$ cat config.mk
export PLATFORM = ihp-sg13g2
export DESIGN_NAME = bounce_step_sequencer
export DESIGN_NICKNAME = d
export VERILOG_FILES = /design/src/rtl/bounce_pkg.sv /design/src/rtl/bounce_tick_gen.sv /design/src/rtl/bounce_step_sequencer.sv
export SDC_FILE = /design/constraint.sdc
export NUM_CORES = 1
export LEC_CHECK = 0
export ABC_AREA = 1
export BUFFER_PORTS_ARGS = -buffer_cell sg13g2_buf_4
export CORE_UTILIZATION = 30
export DETAILED_ROUTE_END_ITERATION = 8
export PLACE_DENSITY = 0.44
export SLEW_MARGIN = 20
export SYNTH_ARGS = -nofsm -noshare
export SYNTH_HDL_FRONTEND = slang
export SYNTH_HIERARCHICAL = 1
export SYNTH_SLANG_ARGS = --single-unit
$ cat constraint.sdc
create_clock -name CLOCK_50 -period 1.85 [get_ports CLOCK_50]
set_input_delay 0.37 -clock CLOCK_50 [delete_from_list [all_inputs] [get_ports CLOCK_50]]
set_output_delay 0.37 -clock CLOCK_50 [all_outputs]
set_load 0.02 [all_outputs]
$ cat src/rtl/bounce_pkg.sv
// Shared types and constants for the bouncing-LED step sequencer and its physics datapath.
package bounce_pkg;

  typedef enum logic [2:0] {IDLE, INIT, KICK, VEL, POS, COLLIDE} bounce_state_t;

  localparam int TICK_CYCLES_DEFAULT = 1024;

  // Per-step velocity decrement in q8.24; the datapath alternates them under Delta_sel.
  localparam logic [31:0] DELTA_V_LOW  = 32'd3355;
  localparam logic [31:0] DELTA_V_HIGH = 32'd3356;

  function automatic bounce_state_t arbitrate(input logic restart_p,
                                              input logic kick_p,
                                              input logic tick_p);
    bounce_state_t s;
    if (restart_p)   s = INIT;
    else if (kick_p) s = KICK;
    else if (tick_p) s = VEL;
    else             s = IDLE;
    return s;
  endfunction

endpackage

$ cat src/rtl/bounce_tick_gen.sv
// Physics time-base: counts 0..TICK_CYCLES-1 and pulses terminal for one cycle at the last count.
module bounce_tick_gen #(
  parameter int TICK_CYCLES = 1024
) (
  input  logic CLOCK_50,
  input  logic Reset,
  input  logic clear,
  input  logic hold,
  output logic terminal
);

  localparam int CW = $clog2(TICK_CYCLES);
  localparam logic [CW-1:0] LAST = CW'(TICK_CYCLES - 1);

  logic [CW-1:0] count;

  always_ff @(posedge CLOCK_50) begin
    if (Reset || clear)
      count <= '0;
    else if (!hold)
      count <= (count == LAST) ? '0 : count + CW'(1);
  end

  // A held counter parked on the last value must not keep re-firing.
  assign terminal = (count == LAST) && !hold;

endmodule

$ cat src/rtl/bounce_step_sequencer.sv
// Step sequencer for the bouncing-LED physics datapath: arbitrates restart/kick/tick into one-cycle strobes.
// Optional SINGLE_STEP_EN adds Pause (holds the time-base) and Step_req (manual step).
module bounce_step_sequencer
  import bounce_pkg::*;
#(
  parameter int TICK_CYCLES = TICK_CYCLES_DEFAULT,
  parameter int STEP_CNT_W  = 16
) (
  input  logic                  CLOCK_50,
  input  logic                  Reset,
  input  logic                  Restart_req,
  input  logic                  Kick_req,
`ifdef SINGLE_STEP_EN
  input  logic                  Pause,
  input  logic                  Step_req,
`endif
  output logic                  Load_init,
  output logic                  Kick_strobe,
  output logic                  Vel_strobe,
  output logic                  Pos_strobe,
  output logic                  Collide_strobe,
  output logic                  Delta_sel,
  output logic                  Busy,
  output logic [STEP_CNT_W-1:0] Step_count,
  output logic                  Overrun
);

  bounce_state_t state, next_state;
  logic restart_pending, kick_pending, tick_pending;
  logic terminal, tick_set, hold, in_init;

`ifdef SINGLE_STEP_EN
  assign hold     = Pause;
  assign tick_set = terminal | Step_req;
`else
  assign hold     = 1'b0;
  assign tick_set = terminal;
`endif

  assign in_init = (state == INIT);

  bounce_tick_gen #(
    .TICK_CYCLES(TICK_CYCLES)
  ) u_tick_gen (
    .CLOCK_50 (CLOCK_50),
    .Reset    (Reset),
    .clear    (in_init),
    .hold     (hold),
    .terminal (terminal)
  );

  // KICK and COLLIDE re-arbitrate on their exit edge so a queued request costs no idle cycle.
  always_comb begin
    next_state = IDLE;
    case (state)
      IDLE, KICK, COLLIDE: next_state = arbitrate(restart_pending, kick_pending, tick_pending);
      INIT:                next_state = IDLE;
      VEL:                 next_state = POS;
      POS:                 next_state = COLLIDE;
      default:             next_state = IDLE;
    endcase
  end

  always_ff @(posedge CLOCK_50) begin
    if (Reset) begin
      state           <= IDLE;
      restart_pending <= 1'b0;
      kick_pending    <= 1'b0;
      tick_pending    <= 1'b0;
      Load_init       <= 1'b0;
      Kick_strobe     <= 1'b0;
      Vel_strobe      <= 1'b0;
      Pos_strobe      <= 1'b0;
      Collide_strobe  <= 1'b0;
      Busy            <= 1'b0;
      Delta_sel       <= 1'b0;
      Step_count      <= '0;
      Overrun         <= 1'b0;
    end else begin
      state           <= next_state;
      Load_init       <= (next_state == INIT);
      Kick_strobe     <= (next_state == KICK);
      Vel_strobe      <= (next_state == VEL);
      Pos_strobe      <= (next_state == POS);
      Collide_strobe  <= (next_state == COLLIDE);
      Busy            <= (next_state != IDLE);

      // A new request in the same cycle as its clear always survives.
      restart_pending <= Restart_req | (restart_pending & (next_state != INIT));
      kick_pending    <= Kick_req | (kick_pending & (next_state != KICK) & !in_init);
      tick_pending    <= tick_set | (tick_pending & (next_state != VEL) & !in_init);
      Overrun         <= (tick_set & tick_pending) | (Overrun & !in_init);

      if (in_init) begin
        Delta_sel  <= 1'b0;
        Step_count <= '0;
      end else if (state == COLLIDE) begin
        Delta_sel  <= ~Delta_sel;
        Step_count <= Step_count + STEP_CNT_W'(1);
      end
    end
  end

endmodule
==> qor.csv, run 1 <==
stage,metric,value,unit
sta,Worst-Margin Slew,0.238,ns
routing,initial DRC count,47,
floorplan,Core Box Area,10700,um^2
sta,RSZ-0062 raised after global routing,no,
critical_path,CP peak stage delay,0.21,ns
sta,Setup-failing EPs final,0,
placement,dpl ws,0.447,ns
power_and_ir_drop,Pleak,0.420,uW
logic_synthesis,Synth Instances,205,
power_and_ir_drop,power share of the sequential group,0.736,
logic_synthesis,Yosys cell types,23,
status,outcome,"complete, no violations",
critical_path,CP most frequent cell,nand3_1,
floorplan,Die Wd,140,um
placement,PortBufs,27,
placement,placed wire-length estimate,3940,um
critical_path,"CP delay by family, top",simple AND/OR/NAND/NOR gates,
routing,via count,1362,
critical_path,crit path cell chain,"nand2_2, nor2_2, nand3_1, nor3_2, nand3_1, nor3_2, nand3_1, nand2b_2, nor2b_2",
floorplan,initial core utilization,0.312,
layout,Layout area overhead,24.4,%
job,Max Cap Viol,0,
layout,"commonest non-fill, non-tap cell in the layout",nor2_1,
sta,Sum Neg Setup Slack,0,ns
power_and_ir_drop,Pwr Total,1620,uW
clocking,CTS tree,built,
routing,iteration count of the initial detailed-routing pass,4,
floorplan,# rows,27,
clocking,CTS sink count,40,
global_route,global-route wire length before repair,8600,um
logic_synthesis,Area contributors post-synth,"dfrbpq_1, nor2_1, nor3_1, inv_1, nand2_1",
placement,placed cell area,4010,um^2
layout,share of post-route cells with drive strength above 1,0.196,
sta,setup ws final,0.440,ns
layout,multi-input logic area,1160,um^2
power_and_ir_drop,internal power consumption,1390,uW
floorplan,tap cells,0,
routing,Routed Wire Length,4970,um
clocking,total CTS buffers,9,
logic_synthesis,Netlist Area Pre-Place,3330,um^2
logic_synthesis,register area share after synthesis,0.588,
layout,register area,1960,um^2
critical_path,crit path launch type,register,
clocking,"Clk pin slew, worst setup/hold paths",0.04,ns
critical_path,Crit path required time,1.96,ns
logic_synthesis,top cell type's share of synthesized area,0.588,
power_and_ir_drop,worst vdd ir,1.62,mV
global_route,total track usage,0.0398,
global_route,initial antenna violation count,0,
placement,GPL Wtd Cong,0.463,
floorplan,Ports,28,
clocking,Worst-Skew Late Latency,0.23,ns
sta,clk_skew,0.00225,ns
layout,filler cell count,704,
global_route,pin count of the biggest net entering global routing,9,
power_and_ir_drop,Psw,233,uW
power_and_ir_drop,sw frac,0.144,
clocking,Post-CTS Setup Bufs,0,
clocking,H-tree depth,3,
floorplan,Die Area,19700,um^2
global_route,total congestion overflow,0,
routing,Routed WL per cell,17.7,um
layout,ant diodes,0,
sta,max frequency,0.709,GHz
layout,most frequent cells in the layout,"nor2_1, dfrbpq_1, tiehi",
critical_path,Setup CP Type,reg -> reg,
clocking,cells resized by post-CTS repair,0,
global_route,vias in the first global route,1535,
hold_path,HP Class,reg -> reg,
routing,residual DRC count,0,
sta,fin. max-slew vios,0,
critical_path,reg2reg setup slack,0.44,ns
sta,final hold vios,0,
power_and_ir_drop,PwrDens,391,nW/um^2
layout,post-route cell area,4140,um^2
floorplan,Die Y,140,um
critical_path,crit-path max FO,5,
sta,Slew headroom,0.905,
layout,Final #Nets,287,
clocking,# hold bufs at CTS,0,
logic_synthesis,Syn Area/Cell,16.2,um^2
critical_path,Worst Setup End Kind,register,
logic_synthesis,number of synthesized register bits,40,
sta,final hold slack,0.290,ns
sta,fin crit period,1.41,ns
routing,Vias/cell,4.85,
critical_path,CP max stage cell,dfrbpq_1,
clocking,CTS max path bufs,2,
power_and_ir_drop,Combinational Power Share,0.040,
critical_path,CP arrival,1.52,ns
logic_synthesis,cell taking the most area after synthesis,dfrbpq_1,
routing,Post-DRT Antenna Nets,0,
sta,pins over their fanout limit,0,
clocking,CTS root buffer,buf_4,
power_and_ir_drop,Clock power frac,0.224,
critical_path,WP buf/inv,0,
logic_synthesis,Yosys warning count,4,
sta,fin crit share,0.762,
==> power by group through the flow <==
stage	sequential, uW	clock (uW)	combinational (uW)
global route	1190	421	75.9
floorplan	1210	0	40.0
CTS	1190	391	66.0
detailed placement	1210	0	65.7
finish	1190	364	65.0
global placement	1210	0	65.8
==> registers in the layout, indices dropped and copies added (netlist names) <==
name / cells
Load_init: 1
Kick_strobe: 1
Busy: 1
kick_pending: 1
Delta_sel: 1
tick_pending: 1
restart_pending: 1
Step_count: 16
Collide_strobe: 1
state: 3
Pos_strobe: 1
Vel_strobe: 1
Overrun: 1
u_tick_gen/count: 10
==> cells by family (layout without fill, tap and decap cells) <==
group | Yosys count | in the layout | synth area share
flip-flops | 40 | 40 | 0.588
other | 3 | 42 | 0.00654
AO/OA/AOI/OAI | 9 | 9 | 0.0250
AND/OR/NAND/NOR | 120 | 120 | 0.319
buffers and inverters | 32 | 69 | 0.0566
XOR/XNOR | 1 | 1 | 0.00436
==> worst reg2reg max path: cells and delay by family, from the launching register on <==
family           cells  stage delay, ns
AND/OR/NAND/NOR      9            1.10
flip-flops           1            0.21
==> synthesized netlist by cell type <==
library cell / instances
and2_1: 5
nor2_2: 2
a22oi_1: 1
nand2b_1: 1
xor2_1: 1
nand2b_2: 2
nand4_1: 2
inv_1: 28
nor2b_2: 5
nor2_1: 42
nand2_2: 3
a21oi_1: 8
nor3_1: 25
inv_4: 2
tielo: 1
or2_1: 2
nor2b_1: 2
nor3_2: 5
dfrbpq_1: 40
nand2_1: 15
tiehi: 2
buf_1: 2
nand3_1: 9
==> final timing paths <==
kind,cells after the start,endpoint,startpoint
max reg2reg,9,Step_count[15],state[0]
min reg2reg,2,u_tick_gen/count[7],u_tick_gen/count[7]
min,2,u_tick_gen/count[7],u_tick_gen/count[7]
max,9,Step_count[15],state[0]
==> per-layer routing <==
metal / GRT usage / wire length (um) / share of wire / vias up
Metal5: 0 / 0 / 0 / -
Metal4: 0 / 12 / 0.0024 / 0
Metal3: 0.0705 / 2410 / 0.49 / 2
Metal2: 0.0907 / 2540 / 0.51 / 562
Metal1: - / - / - / 798
==> through the flow <==
stage	instances	utilization
after floorplan	244	-
after global placement	272	0.376
after detailed placement	272	0.376
after CTS	281	0.388
after global routing	281	0.388
final	281	0.388
==> area by class of cell <==
class	count	share of cell area
Timing Repair Buffer	30	0.0998
Inverter	30	0.0420
Multi-Input combinational cell	130	0.280
Clock buffer	9	0.0315
Tie cell	42	0.0736
Sequential cell	40	0.473
No activity file was read; power rests on OpenSTA's default activity.
==> inputs of run 2 (changes only) <==
clock period = 1.46 ns   (was 1.85 ns; I/O delays follow)
==> run 2 against run 1 <==
Worst hold slack got worse by 0.079 ns. Global-route usage about the same. Clock skew increased by 0.0020 ns. Non-clock buffer count increased by 10. Via count increased by 1.4%. Combinational power increased by 27%. Core utilization increased by 0.90 points.
==> qor.csv, run 2 (synthesized netlist as in run 1, its figures left out) <==
stage,metric,value,unit,change
floorplan,tap cells,0,,unchanged
sta,final hold vios,0,,unchanged
sta,fin. max-slew vios,0,,unchanged
critical_path,crit-path max FO,4,,-1
job,Max Cap Viol,0,,unchanged
clocking,# hold bufs at CTS,0,,unchanged
floorplan,initial core utilization,0.312,,unchanged
floorplan,# rows,27,,unchanged
clocking,CTS sink count,40,,unchanged
routing,residual DRC count,0,,unchanged
layout,max reg flops,16,,unchanged
routing,Routed Wire Length,5170,um,+4.1%
critical_path,crit path cell chain,"inv_4, nand2_2, nor2_2, nand3_1, nor3_2, nand3_1, nor3_2, nand3_1, nand2b_2, nor2b_2",,
routing,Vias/cell,4.75,,-2.1%
layout,"commonest non-fill, non-tap cell in the layout",nor2_1,,
layout,ant diodes,0,,unchanged
critical_path,WP buf/inv,1,,+1
placement,dpl ws,0.0734,ns,-0.373 ns
hold_path,HP Class,in -> reg,,
layout,most frequent cells in the layout,"nor2_1, tiehi, buf_4",,
critical_path,crit path launch type,register,,
floorplan,Ports,28,,unchanged
global_route,initial antenna violation count,0,,unchanged
sta,fin crit period,1.37,ns,-0.0379 ns
global_route,total congestion overflow,0,,unchanged
clocking,CTS max path bufs,2,,unchanged
layout,Final #Nets,297,,+3.5%
routing,Routed WL per cell,17.8,um,+0.53%
sta,Worst-Margin Slew,0.224,ns,-0.0140 ns
routing,via count,1381,,+1.4%
clocking,CTS root buffer,buf_4,,
global_route,pin count of the biggest net entering global routing,9,,unchanged
clocking,total CTS buffers,9,,unchanged
sta,RSZ-0062 raised after global routing,yes,,
sta,pins over their fanout limit,0,,unchanged
critical_path,CP arrival,1.48,ns,-0.04 ns
layout,Layout area overhead,27.3,%,
routing,iteration count of the initial detailed-routing pass,3,,-1
clocking,H-tree depth,3,,unchanged
routing,Post-DRT Antenna Nets,0,,unchanged
floorplan,Die Y,140,um,unchanged
critical_path,Worst Setup End Kind,register,,
routing,initial DRC count,50,,+6.4%
sta,fin crit share,0.940,,+0.178
clocking,CTS tree,built,,
placement,GPL Wtd Cong,0.463,,about the same
power_and_ir_drop,worst vdd ir,2.52,mV,+56%
global_route,global-route wire length before repair,8500,um,-1.2%
sta,Setup-failing EPs final,0,,unchanged
floorplan,Die Wd,140,um,unchanged
critical_path,CP most frequent cell,nand3_1,,
power_and_ir_drop,PwrDens,487,nW/um^2,+24%
placement,PortBufs,27,,unchanged
clocking,"Clk pin slew, worst setup/hold paths",0.04,ns,about the same
critical_path,CP peak stage delay,0.20,ns,about the same
status,outcome,"complete, no violations",,
sta,Sum Neg Setup Slack,0,ns,unchanged
power_and_ir_drop,Pleak,0.415,uW,-1.3%
placement,placed wire-length estimate,3930,um,-0.21%
layout,biggest registers after layout,"Step_count (16), u_tick_gen/count (10), state (3)",,
floorplan,Core Box Area,10700,um^2,unchanged
sta,Slew headroom,0.911,,+0.00559
sta,clk_skew,0.00421,ns,+0.00197 ns
sta,max frequency,0.729,GHz,+2.8%
critical_path,Crit path required time,1.57,ns,-0.39 ns
layout,"Most flops, register",Step_count,,
critical_path,Setup CP Type,reg -> reg,,
critical_path,"CP delay by family, top",simple AND/OR/NAND/NOR gates,,
critical_path,CP max stage cell,dfrbpq_2,,
global_route,vias in the first global route,1468,,-4.4%
global_route,total track usage,0.0399,,+0.000154
sta,setup ws final,0.0883,ns,-0.352 ns
clocking,Worst-Skew Late Latency,0.23,ns,about the same
floorplan,Die Area,19700,um^2,unchanged
layout,share of post-route cells with drive strength above 1,0.220,,+0.0242
[run 2: metal layers]
metal	up-vias	GRT usage	wire (um)
Metal4	0	0	0
Metal5	-	0	0
Metal1	808	-	-
Metal2	573	0.0944	2750
Metal3	0	0.0681	2420
[run 2: path summary, 6_finish.rpt]
kind                            start                   to  slack [ns]  depth (start not counted)
hold / removal                  Reset                 Busy        0.21                          2
hold reg to reg   u_tick_gen/count[7]  u_tick_gen/count[7]        0.29                          2
setup reg to reg             state[1]       Step_count[15]        0.09                         10
setup / recovery             state[1]       Step_count[15]        0.09                         10
[run 2: area by class of cell]
cell class	instances	area [um^2]
sequential	40	1970
inverter	30	176
fill	702	6440
clock buffer	9	131
multi-input combinational	130	1170
timing repair buffer	40	486
tie	42	305
[run 2: power by group]
group	internal [uW]	switching, uW	total (uW)
combinational	29.7	52.7	82.4
sequential	1510	7.81	1510
clock	226	242	469
total	1760	303	2060
[run 2: stage by stage]
step	util	std cells	instance area, um^2	total power, uW	hold slack [ns]
after detailed placement	0.376	273	4020	1610	0.279
final	0.397	291	4240	2060	0.211
after global routing	0.397	291	4240	2150	0.194
after global placement	0.376	273	4020	1610	0.279
after floorplan	-	244	3610	1580	0.264
after CTS	0.389	282	4150	2090	0.204
[run 2: repair_timing]
item / in CTS / in global routing
gates resized for setup: 0 / 9
setup buffers: 0 / 9
setup endpoints to repair: 0 / 3
==> inputs of run 3 (changes only) <==
ABC_AREA = unset   (was 1)
PLACE_DENSITY = 0.43   (was 0.44)
==> run 3 against run 2 <==
Clock power hardly changed. Sequential share of layout area is 2.2 points lower. Final cell count stayed put. Clock skew up 0.00096 ns. First-iteration DRC count rose by 64%. Global-route usage up 0.22 points. Cell area up 4.4%. Count of clock-buffer cells in the layout did not move. Die area up 6.8%. Total power is 0.36% higher. Register-to-register slack better by 0.15 ns. Flip-flop and latch count is the same. Largest power group unchanged.
==> qor.csv, run 3 <==
stage,metric,value,unit,change
sta,Worst-Margin Slew,0.367,ns,+0.143 ns
clocking,# hold bufs at CTS,0,,unchanged
power_and_ir_drop,Combinational Power Share,0.043,,+0.003
global_route,global-route wire length before repair,9970,um,+17%
layout,share of post-route cells with drive strength above 1,0.151,,-0.0687
placement,dpl ws,0.240,ns,+0.166 ns
floorplan,Core Box Area,11600,um^2,+8.5%
floorplan,Die Y,145,um,+3.3%
layout,biggest registers after layout,"Step_count (16), u_tick_gen/count (10), state (3)",,
routing,initial DRC count,82,,+64%
logic_synthesis,Yosys cell types,31,,+35%
placement,Cells after DPL,282,,+3.3%
routing,via count,1538,,+11%
routing,Metal4 Wirelength,110,um,+110 um
sta,RSZ-0062 raised after global routing,no,,
sta,fin. max-slew vios,0,,unchanged
power_and_ir_drop,power share of the sequential group,0.731,,-0.002
clocking,total CTS buffers,9,,unchanged
clocking,CTS root buffer,buf_4,,
hold_path,Worst Hold Path EP,restart_pending,,
sta,final hold vios,0,,unchanged
critical_path,R2R Path End,Step_count[8],,
routing,DRT Metal2 WL,3020,um,+9.8%
logic_synthesis,Syn Area/Cell,17.4,um^2,+7.0%
sta,fin crit period,1.22,ns,-0.150 ns
clocking,CTS tree,built,,
logic_synthesis,Area contributors post-synth,"dfrbpq_1, nor2_1, a21oi_1, o21ai_1, xnor2_1",,
placement,placed cell area,4290,um^2,+6.8%
power_and_ir_drop,internal power consumption,1760,uW,+0.19%
logic_synthesis,top cell type's share of synthesized area,0.539,,-0.0488
layout,"Most flops, register",Step_count,,
global_route,vias in the first global route,1683,,+15%
logic_synthesis,Netlist Area Pre-Place,3630,um^2,+9.0%
power_and_ir_drop,Clock power frac,0.227,,about the same
global_route,total track usage,0.0422,,+0.00224
power_and_ir_drop,Pleak,0.462,uW,+11%
power_and_ir_drop,Psw,307,uW,+1.3%
power_and_ir_drop,Pwr Total,2070,uW,+0.36%
placement,placed wire-length estimate,4520,um,+15%
critical_path,Critical Path Start,state[1],,
clocking,"Clk pin slew, worst setup/hold paths",0.04,ns,about the same
routing,Routed WL per cell,20.3,um,+14%
global_route,pin count of the biggest net entering global routing,9,,unchanged
placement,PortBufs,27,,unchanged
sta,Slew headroom,0.854,,-0.0572
floorplan,Die Wd,145,um,+3.3%
clocking,cells resized by post-CTS repair,0,,unchanged
critical_path,reg2reg path depth,6,,-4
logic_synthesis,most frequent cell after synthesis,dfrbpq_1,,
critical_path,crit path launch type,register,,
power_and_ir_drop,sw frac,0.148,,+0.00138
clocking,H-tree depth,3,,unchanged
sta,max frequency,0.818,GHz,+12%
critical_path,Setup CP Type,reg -> reg,,
hold_path,HP Class,in -> reg,,
routing,Routed Wire Length,5900,um,+14%
floorplan,tap cells,0,,unchanged
critical_path,reg2reg setup slack,0.24,ns,+0.15 ns
logic_synthesis,Synth Instances,209,,+2.0%
clocking,CTS sink count,40,,unchanged
hold_path,Worst Hold Launch,Reset,,
floorplan,Ports,28,,unchanged
logic_synthesis,register area share after synthesis,0.539,,-0.0488
global_route,total congestion overflow,0,,unchanged
logic_synthesis,cell taking the most area after synthesis,dfrbpq_1,,
sta,setup ws final,0.238,ns,+0.150 ns
floorplan,initial core utilization,0.314,,+0.00167
hold_path,WHS Path Cells,2,,unchanged
floorplan,Die Area,21000,um^2,+6.8%
routing,WL Metal3,2760,um,+14%
power_and_ir_drop,PwrDens,468,nW/um^2,-3.8%
sta,clk_skew,0.00517,ns,+0.000955 ns
routing,iteration count of the initial detailed-routing pass,4,,+1
sta,Setup-failing EPs final,0,,unchanged
critical_path,reg2reg start,state[1],,
sta,fin crit share,0.837,,-0.103
layout,most frequent cells in the layout,"dfrbpq_1, tiehi, buf_4",,
logic_synthesis,commonest cells in the netlist,"dfrbpq_1, nor2_1, a21oi_1, inv_1, o21ai_1",,
floorplan,# rows,28,,+3.7%
status,outcome,"complete, no violations",,
global_route,initial antenna violation count,0,,unchanged
routing,Post-DRT Antenna Nets,0,,unchanged
layout,Final Non-Filler Cells,291,,unchanged
job,Max Cap Viol,0,,unchanged
clocking,Post-CTS Setup Bufs,0,,unchanged
layout,ant diodes,0,,unchanged
layout,post-route cell area,4430,um^2,+4.4%
layout,Final #Nets,297,,unchanged
logic_synthesis,Yosys warning count,4,,unchanged
layout,Layout area overhead,21.8,%,
clocking,CTS max path bufs,2,,unchanged
critical_path,Crit path required time,1.57,ns,about the same
critical_path,crit-path max FO,8,,+4
logic_synthesis,"Primary FF master, synth",dfrbpq_1,,
logic_synthesis,number of synthesized register bits,40,,unchanged
critical_path,CP arrival,1.33,ns,-0.15 ns
layout,max reg flops,16,,unchanged
sta,pins over their fanout limit,0,,unchanged
critical_path,Worst Setup End Kind,register,,
placement,GPL Wtd Cong,0.470,,+1.6%
routing,residual DRC count,0,,unchanged
sta,Sum Neg Setup Slack,0,ns,unchanged
clocking,Worst-Skew Late Latency,0.23,ns,about the same
power_and_ir_drop,worst vdd ir,2.44,mV,-3.2%
routing,Vias/cell,5.29,,+11%
[run 3: power groups by stage]
stage | logic, uW | registers (uW) | clock network (uW)
floorplan | 59.3 | 1530 | 0
global placement | 90.6 | 1530 | 0
detailed placement | 89.1 | 1530 | 0
CTS | 89.6 | 1510 | 504
global route | 103 | 1510 | 541
finish | 88.5 | 1510 | 470
[run 3: logic make-up (layout without fill, tap and decap cells)]
logic type | count (synthesis) | in the layout | share of synthesized area
compound gates | 35 | 35 | 0.0909
xor+xnor | 12 | 12 | 0.0480
buf+inv | 24 | 66 | 0.0574
flops | 40 | 40 | 0.539
mux | 2 | 2 | 0.00999
other cells | 3 | 43 | 0.00599
simple gates | 93 | 93 | 0.248
[run 3: through the flow]
stage	util	hold WS, ns
floorplan	-	0.290
global placement	0.371	0.305
detailed placement	0.371	0.311
CTS	0.382	0.200
global route	0.382	0.200
finish	0.382	0.216
[run 3: worst max-delay path by stage]
| stage | end | slack (ns) | depth (start not counted) |
|---|---|---|---|
| 2_1_floorplan | Step_count[15] | 0.36 | 5 |
| 5_1_grt | Step_count[9] | 0.11 | 6 |
| 6_report | Step_count[8] | 0.24 | 6 |
| 3_5_place_dp | Step_count[8] | 0.24 | 6 |
| 3_3_place_gp | Step_count[6] | 0.23 | 4 |
| 4_1_cts | Step_count[8] | 0.23 | 6 |
[run 3: layout make-up]
class                   count  area, um^2
repair buffers             41         494
fillers                   751        7160
tie cells                  43         312
multi-input cells         142        1440
inverters                  16        87.1
flip-flops and latches     40        1960
clock buffers               9         131
[run 3: worst max-delay path, stage by stage (launching register included)]
cell and delay, ns:
dfrbpq_1 0.22, nand2b_1 0.14, or4_1 0.29, buf_1 0.16
buf_1 0.12, o21ai_1 0.10, a21oi_1 0.07
[run 3: layer usage]
| layer | GRT usage | up-vias | share of wire |
|---|---|---|---|
| Metal2 | 0.103 | 663 | 0.51 |
| Metal1 | - | 859 | - |
| Metal5 | 0 | - | 0 |
| Metal3 | 0.0698 | 16 | 0.47 |
| Metal4 | 0.000218 | 0 | 0.019 |
